[src/rtl/pipe_pkg.sv]
// rtl/pipe_pkg.sv - shared types and constants for the front-end pipeline registers
package pipe_pkg;

  // Decode control bundle layout: {regwrite, memtoreg, memwrite, alusrc, regdst, alucontrol[2:0]}
  localparam int CTRL_W         = 8;
  localparam int CTRL_REGWRITE  = 7;
  localparam int CTRL_MEMTOREG  = 6;
  localparam int CTRL_MEMWRITE  = 5;
  localparam int CTRL_ALUSRC    = 4;
  localparam int CTRL_REGDST    = 3;
  localparam int CTRL_ALUCTRL_L = 0;
  localparam int CTRL_ALUCTRL_W = 3;

  localparam logic [31:0] NOP_INSTR        = 32'h0000_0000;
  localparam logic [31:0] DEFAULT_RESET_PC = 32'h0000_0000;

  // Fetch/Decode stage register contents
  typedef struct packed {
    logic        valid;
    logic [31:0] instr;
    logic [31:0] pcplus4;
  } ifid_t;

  // Decode/Execute stage register contents
  typedef struct packed {
    logic              valid;
    logic [CTRL_W-1:0] ctrl;
    logic [31:0]       rd1;
    logic [31:0]       rd2;
    logic [31:0]       signimm;
    logic [4:0]        rs;
    logic [4:0]        rt;
    logic [4:0]        rd;
  } idex_t;

endpackage

[src/rtl/flopenrc.sv]
// rtl/flopenrc.sv - register with async reset, load enable and synchronous clear
module flopenrc #(
  parameter int           W         = 8,
  parameter logic [W-1:0] RESET_VAL = '0
) (
  input  logic         clk,
  input  logic         reset_n,
  input  logic         en,
  input  logic         clr,
  input  logic [W-1:0] d,
  output logic [W-1:0] q
);

  // Clear only acts when enabled, so a held (stalled) stage ignores a pending clear
  always_ff @(posedge clk or negedge reset_n) begin
    if (!reset_n) begin
      q <= RESET_VAL;
    end else if (en) begin
      q <= clr ? '0 : d;
    end
  end

endmodule

[src/rtl/pipe_front_regs.sv]
// rtl/pipe_front_regs.sv - PC, IF/ID and ID/EX registers with hazard controls and event counters
module pipe_front_regs
  import pipe_pkg::*;
#(
  parameter logic [31:0] RESET_PC = DEFAULT_RESET_PC,
  parameter int          CNT_W    = 16
) (
  input  logic              clk,
  input  logic              reset_n,
  input  logic              stall_F,
  input  logic              stall_D,
  input  logic              flush_E,
  input  logic              pcsrc_D,
  input  logic [31:0]       pcbranch_D,
  input  logic [31:0]       instr_F,
  input  logic [CTRL_W-1:0] ctrl_D,
  input  logic [31:0]       rd1_D,
  input  logic [31:0]       rd2_D,
  input  logic [31:0]       signimm_D,
  input  logic [4:0]        rs_D,
  input  logic [4:0]        rt_D,
  input  logic [4:0]        rd_D,
  output logic [31:0]       pc_F,
  output logic [31:0]       instr_D,
  output logic [31:0]       pcplus4_D,
  output logic              valid_D,
  output logic [CTRL_W-1:0] ctrl_E,
  output logic [31:0]       rd1_E,
  output logic [31:0]       rd2_E,
  output logic [31:0]       signimm_E,
  output logic [4:0]        rs_E,
  output logic [4:0]        rt_E,
  output logic [4:0]        rd_E,
  output logic              valid_E,
  output logic [CNT_W-1:0]  stall_cnt,
  output logic [CNT_W-1:0]  squash_cnt,
  output logic [CNT_W-1:0]  bubble_cnt,
  output logic              protocol_err
);

  localparam logic [CNT_W-1:0] CNT_MAX = '1;
  localparam logic [CNT_W-1:0] CNT_ONE = CNT_W'(1);

  logic [31:0] w_pcplus4_F;
  logic [31:0] w_pc_next;
  ifid_t       w_ifid_d;
  ifid_t       r_ifid;
  idex_t       w_idex_d;
  idex_t       r_idex;
  logic        w_squash;
  logic        w_proto_viol;

  logic [CNT_W-1:0] r_stall_cnt;
  logic [CNT_W-1:0] r_squash_cnt;
  logic [CNT_W-1:0] r_bubble_cnt;
  logic             r_protocol_err;

  assign w_pcplus4_F  = pc_F + 32'd4;
  assign w_pc_next    = pcsrc_D ? pcbranch_D : w_pcplus4_F;
  assign w_squash     = !stall_D && pcsrc_D;
  assign w_proto_viol = (stall_F != stall_D) || (stall_D && !flush_E);

  assign w_ifid_d = '{valid: 1'b1, instr: instr_F, pcplus4: w_pcplus4_F};

  // A bubble already in Decode travels on as a bubble because valid_D rides along
  assign w_idex_d = '{valid: r_ifid.valid, ctrl: ctrl_D, rd1: rd1_D, rd2: rd2_D,
                      signimm: signimm_D, rs: rs_D, rt: rt_D, rd: rd_D};

  flopenrc #(.W(32), .RESET_VAL(RESET_PC)) u_pc (
    .clk(clk), .reset_n(reset_n), .en(!stall_F), .clr(1'b0),
    .d(w_pc_next), .q(pc_F)
  );

  // A squash clears to all-zero, which is the NOP encoding with valid_D=0
  flopenrc #(.W($bits(ifid_t))) u_ifid (
    .clk(clk), .reset_n(reset_n), .en(!stall_D), .clr(pcsrc_D),
    .d(w_ifid_d), .q(r_ifid)
  );

  flopenrc #(.W($bits(idex_t))) u_idex (
    .clk(clk), .reset_n(reset_n), .en(1'b1), .clr(flush_E),
    .d(w_idex_d), .q(r_idex)
  );

  // Saturating hazard-event counters and sticky control-consistency flag
  always_ff @(posedge clk or negedge reset_n) begin
    if (!reset_n) begin
      r_stall_cnt    <= '0;
      r_squash_cnt   <= '0;
      r_bubble_cnt   <= '0;
      r_protocol_err <= 1'b0;
    end else begin
      if (stall_D && (r_stall_cnt != CNT_MAX)) r_stall_cnt <= r_stall_cnt + CNT_ONE;
      if (w_squash && (r_squash_cnt != CNT_MAX)) r_squash_cnt <= r_squash_cnt + CNT_ONE;
      if (flush_E && (r_bubble_cnt != CNT_MAX)) r_bubble_cnt <= r_bubble_cnt + CNT_ONE;
      if (w_proto_viol) r_protocol_err <= 1'b1;
    end
  end

  assign instr_D      = r_ifid.instr;
  assign pcplus4_D    = r_ifid.pcplus4;
  assign valid_D      = r_ifid.valid;
  assign ctrl_E       = r_idex.ctrl;
  assign rd1_E        = r_idex.rd1;
  assign rd2_E        = r_idex.rd2;
  assign signimm_E    = r_idex.signimm;
  assign rs_E         = r_idex.rs;
  assign rt_E         = r_idex.rt;
  assign rd_E         = r_idex.rd;
  assign valid_E      = r_idex.valid;
  assign stall_cnt    = r_stall_cnt;
  assign squash_cnt   = r_squash_cnt;
  assign bubble_cnt   = r_bubble_cnt;
  assign protocol_err = r_protocol_err;

endmodule
[config.mk]
export PLATFORM = ihp-sg13g2
export DESIGN_NAME = pipe_front_regs
export DESIGN_NICKNAME = d
export VERILOG_FILES = /design/src/rtl/pipe_pkg.sv /design/src/rtl/flopenrc.sv /design/src/rtl/pipe_front_regs.sv
export SDC_FILE = /design/constraint.sdc
export NUM_CORES = 1
export LEC_CHECK = 0
export ABC_AREA = 1
export BUFFER_PORTS_ARGS = -buffer_cell sg13g2_buf_2
export CORE_UTILIZATION = 53
export CTS_CLUSTER_DIAMETER = 60
export DETAILED_ROUTE_END_ITERATION = 7
export MAX_ROUTING_LAYER = Metal4
export PLACE_DENSITY = 0.95
export SLEW_MARGIN = 20
export SYNTH_ARGS = -nofsm -noshare
export SYNTH_HDL_FRONTEND = slang
export SYNTH_SLANG_ARGS = --single-unit
[constraint.sdc]
create_clock -name clk -period 3.2 [get_ports clk]
set_input_delay 0.32 -clock clk [delete_from_list [all_inputs] [get_ports clk]]
set_output_delay 0.32 -clock clk [all_outputs]
set_load 0.01 [all_outputs]
# Word-level counts from Yosys, hierarchy flattened
# Index checks and enable logic that the tools add are counted.
# classes
order_cmp	0
add_sub_neg	4
n_div	0
n_shift	0
reduce_logical	8
n_bitwise	0
mux	3
n_eq_ne	4
n_mul	0
# op_table
cell	count
120-bit two-way mux	1
65-bit two-way mux	1
16-bit by 1-bit adder with 16-bit output, second input constant	3
16-bit != test, second input constant	3
32-bit by 3-bit adder with 32-bit output, second input constant	1
32-bit two-way mux	1
1-bit logical AND	5
1-bit zero test	2
1-bit logical OR	1
1-bit != test	1
# word_totals
input_bits	189
output_inout_bits	266
mem_bits_ro	0
n_memories	0
mem_bits_rw	0
latch_bits	0
word_cells	26
regBits	266

# Depth between registers and ports, before layout
# depth
ltp_word	3
depth_mapped	22
ltp_nobuf	22

# By module
# Synthesis repeated with hierarchy kept, for this count alone.
# unflattened
hier_cells	1285
hier_area_um2	23812.2
# by_module_without_submodules
mod	cells_per_inst	instances	seq_area_each_um2	area_each_um2
flopenrc at u_idex	522	1	5878.7	10211.4
flopenrc at u_ifid	283	1	3184.3	5633.7
pipe_front_regs	340	1	2400.5	5321.6
flopenrc at u_pc	140	1	1567.6	2645.4

# Worst setup path before layout
# OpenSTA, ideal clock, no wires.
# synth_timing
path_kind	flip-flop to flip-flop
from	register u_pc.q[2]
to	register u_ifid.q[31]
path_slack_ns	1.196
setup_time_ns	0.128
period_less_slack_ns	2.004
arrival_ns	1.876
n_path_buf	1
stages_incl_launch_ff	16
required_time_ns	3.072
path_cell_list	dfrbpq_1 -> nand3_1 -> nor3_2 -> nand4_1 -> nor3_2 -> nand4_1 -> nor3_2 -> nand4_1 -> buf_4 -> nor2_2 -> nand2_2 -> nor2_2 -> nand2_1 -> nand2_2 -> nand3_1 -> o21ai_1
# synth_between
elab_chain_len	2
# synth_rtl
item	line_no	source
start, declared	flopenrc.sv:11	output logic [W-1:0] q
start signal, assigned	flopenrc.sv:19	q <= clr ? '0 : d;
32-bit by 3-bit adder with 32-bit output	pipe_front_regs.sv:58	assign w_pcplus4_F = pc_F + 32'd4;
65-bit two-way mux	flopenrc.sv:19	
end signal, assigned	flopenrc.sv:19	
end, declared	flopenrc.sv:11	
# No other way between the ends.
# A chain may end at the register's enable or synchronous reset.

# Worst setup path after layout
# layout_timing
from	register r_bubble_cnt[0] (netlist: bubble_cnt[0])
to	register r_bubble_cnt[10] (netlist: bubble_cnt[10])
# layout_between
elab_chain_len	2
word_cells_on_any_way	3
classes_between	1 x add/sub; 1 x eq/ne; 1 x reduce/logical
# layout_rtl
item	line_no	source
start, declared	pipe_front_regs.sv:55	logic [CNT_W-1:0] r_bubble_cnt;
start signal, assigned	pipe_front_regs.sv:95	if (flush_E && (r_bubble_cnt != CNT_MAX)) r_bubble_cnt <= r_bubble_cnt + CNT_ONE;
branches (longest 2 deep; another with 16-bit by 1-bit adder with 16-bit output)	-	
# Parallel ways; which one is timed is not known.

==> flow_summary.ini <==
[status]
status = completed

[synthesis]
yosysUniqueCellTypes = 24
synthesis.area_mm2 = 0.0189
ys_seq_area_share_pct = 69.0
synth_warnings = 1
syn-num-nets = 1141
netlist_instances = 952
avgSynthCellArea_um2 = 19.9
ys_ff_latch = 266

[clock_network]
cts.htree.levels = 3
postCtsSetupRepairBufs = 0
insertion_delay_ps = 300
cts_buffer_depth = 3
clock-root-buffer = buf_8
ctsHoldBuffers = 0
cts_tree = built
clkSinkCount = 266
cts_resized = 0
path_clk_slew_ps = 20
cts_buffers = 46

[power_and_ir_drop]
power.density_mw_per_mm2 = 355
ir_drop_v = 0.00435
leakagePower_nw = 815

[layout]
ff_latch_area_mm2 = 0.0130
diodes = 0
area_growth_syn_to_layout_pct = 35.7
multi_input_area_mm2 = 0.00505
layout_commonest_cell = buf_2
layout.nets = 1699
fillers = 1343
final_cell_mix = 455 x buf_2, 266 x dfrbpq_1, 125 x nor2b_1, 105 x nand2_1, 100 x buf_1
drive_above_1_share_pct = 34.2

[floorplanning]
num_rows = 49
die_y_um = 224
core_mm2 = 0.0349
die_x_um = 224
io_pins = 455
die_area_mm2 = 0.0501
start_util_pct = 54.2
taps = 0

[timing]
whs_ps = 173
slew_headroom_pct = 84.9
finalSetupTns_ps = 0
rsz0062_at_grt = false
hold_viol_final = 0
min_period_ps = 2760
max_slew.worst_pin.slew_ps = 380
drv_fanout = 0
skew_ps = 4.74
setup_viol_count_final = 0
max_freq_ghz = 0.363
report.final.slew_viol_count = 0
period_share_pct = 86.2

[flow_run]
cap_viol_max_count = 0

[setup_path]
worstPathRequired_ps = 3360
r2r-start = bubble_cnt[0]
max_stage_delay_ps = 230
endpoint_kind = flip-flop
reg2regPathDepth = 21
path_max_fanout = 8
crit_end = bubble_cnt[10]
crit_top_cell = nand2_1
cp-start-kind = flip-flop
r2r_slack_ps = 440
r2r_end = bubble_cnt[10]
slowest_stage = dfrbpq_1
critPathKind = reg -> reg
arrival_ps = 2920
startpoint = bubble_cnt[0]
worstPathCellList = nand2_1 -> nor2_1 -> nand2_1 -> inv_1 -> nand2_1 -> nor2_1 -> and2_1 -> nand2_1 -> nor2_1 -> nand2_1 -> nor2_1 -> inv_1 -> nor2_1 -> and2_1 -> nand2_1 -> o21ai_1 -> nand2_1 -> buf_1 -> inv_1 -> nor2_1 -> xnor2_1

[hold_path]
hp-class = in -> reg
min_from = rd2_D[10]

[placement]
portBuffers = 454
dpl.hpwl_um = 39500
finalWeightedCongestion = 0.802

[global_route]
use_metal2_pct = 33.8
grt_pass1_wl_um = 74700
grt_usage_pct = 18.1
antenna_found_initial = 0
top_usage_layer = Metal2
use_metal3_pct = 19.5
use_metal4_pct = 0.633
first_global_vias = 9100
grt_overflow = 0
grt_start_max_net_pins = 9

[route]
drtAntennaViolNets = 0
drt_iter0_markers = 648
drt_first_pass_iters = 4
vias = 9012
routed_via_density = 5.93
drc = 0
wl_per_cell_um = 33.6
drt-total-wl_um = 51100
==> cell type report <==
| type | instances | share of cell area [%] |
|---|---|---|
| sequential | 266 | 50.8 |
| multi-input combinational | 552 | 19.7 |
| timing repair buffer | 555 | 18.9 |
| clock buffer | 54 | 8.53 |
| inverter | 89 | 1.89 |
| clock inverter | 4 | 0.134 |
==> flip-flops by register name, summed over array words and instances, names as in the netlist <==
signal / cells
bubble_cnt: 16
stall_cnt: 16
u_pc.q: 32
u_ifid.q: 65
squash_cnt: 16
u_idex.q: 120
protocol_err: 1
==> how the worst min path moves through the flow <==
stage	end	slack [ps]	depth (start not counted)
after global placement	u_ifid.q[37]	280	2
after global routing	u_idex.q[59]	130	2
after CTS	u_idex.q[66]	150	2
final	u_idex.q[57]	170	2
after detailed placement	stall_cnt[7]	280	1
after floorplan	u_idex.q[119]	280	2
==> metrics by stage <==
step / power [mW] / setup slack (ps) / cells / utilization [%] / cell area (um^2)
after floorplan: 5.39 / 1200 / 952 / - / 18900
after global placement: 5.87 / 808 / 1462 / 67.2 / 23400
after detailed placement: 5.92 / 672 / 1462 / 67.2 / 23400
after CTS: 9.12 / 507 / 1520 / 73.6 / 25600
after global routing: 9.33 / 248 / 1520 / 73.6 / 25600
final: 9.11 / 442 / 1520 / 73.6 / 25600
==> Yosys cell counts (all sizes together) <==
cell type	n	area, um^2
mux2	5	90.7
xnor2	26	377
nand2	107	784
a21oi	43	390
nor2	63	464
and2	8	72.6
nor4	1	10.9
nor3	5	74.4
xor2	8	116
a22oi	31	336
inv	89	484
buf	45	336
nand3	39	354
nand4	5	54.4
a21o	2	25.4
nand2b	16	145
dfrbpq	266	13000
nor2b	125	1130
o21ai	68	617
==> kinds of logic after synthesis <==
logic type             count (synthesis)  share of synthesized area [%]
AND/OR/NAND/NOR                      369                           16.4
AO/OA/AOI/OAI                        144                           7.24
XOR/XNOR                              34                           2.61
buffers and inverters                134                           4.34
flip-flops                           266                           69.0
multiplexers                           5                          0.480
==> per-layer routing <==
layer | part of all wire [%] | vias up | wire [um]
Metal1 | - | 4395 | -
Metal3 | 42 | 294 | 21700
Metal4 | 4.5 | 0 | 2320
Metal5 | 0 | - | 0
Metal2 | 53 | 4323 | 27100
==> power by group <==
part,total (mW),internal (mW),switching (mW)
sequential,5.05,4.89,0.159
combinational,0.862,0.392,0.470
clock,3.20,2.18,1.01
total,9.11,7.46,1.64
==> worst max-delay path: cells and delay by family, from the launching register on <==
family / cells / cell delay, ps
and+or+nand+nor: 15 / 1640
DFF: 1 / 230
AOI/OAI and AO/OA: 1 / 180
xor gates and xnor gates: 1 / 110
buffers and inverters: 4 / 450
(Power assumes the default switching activity.)
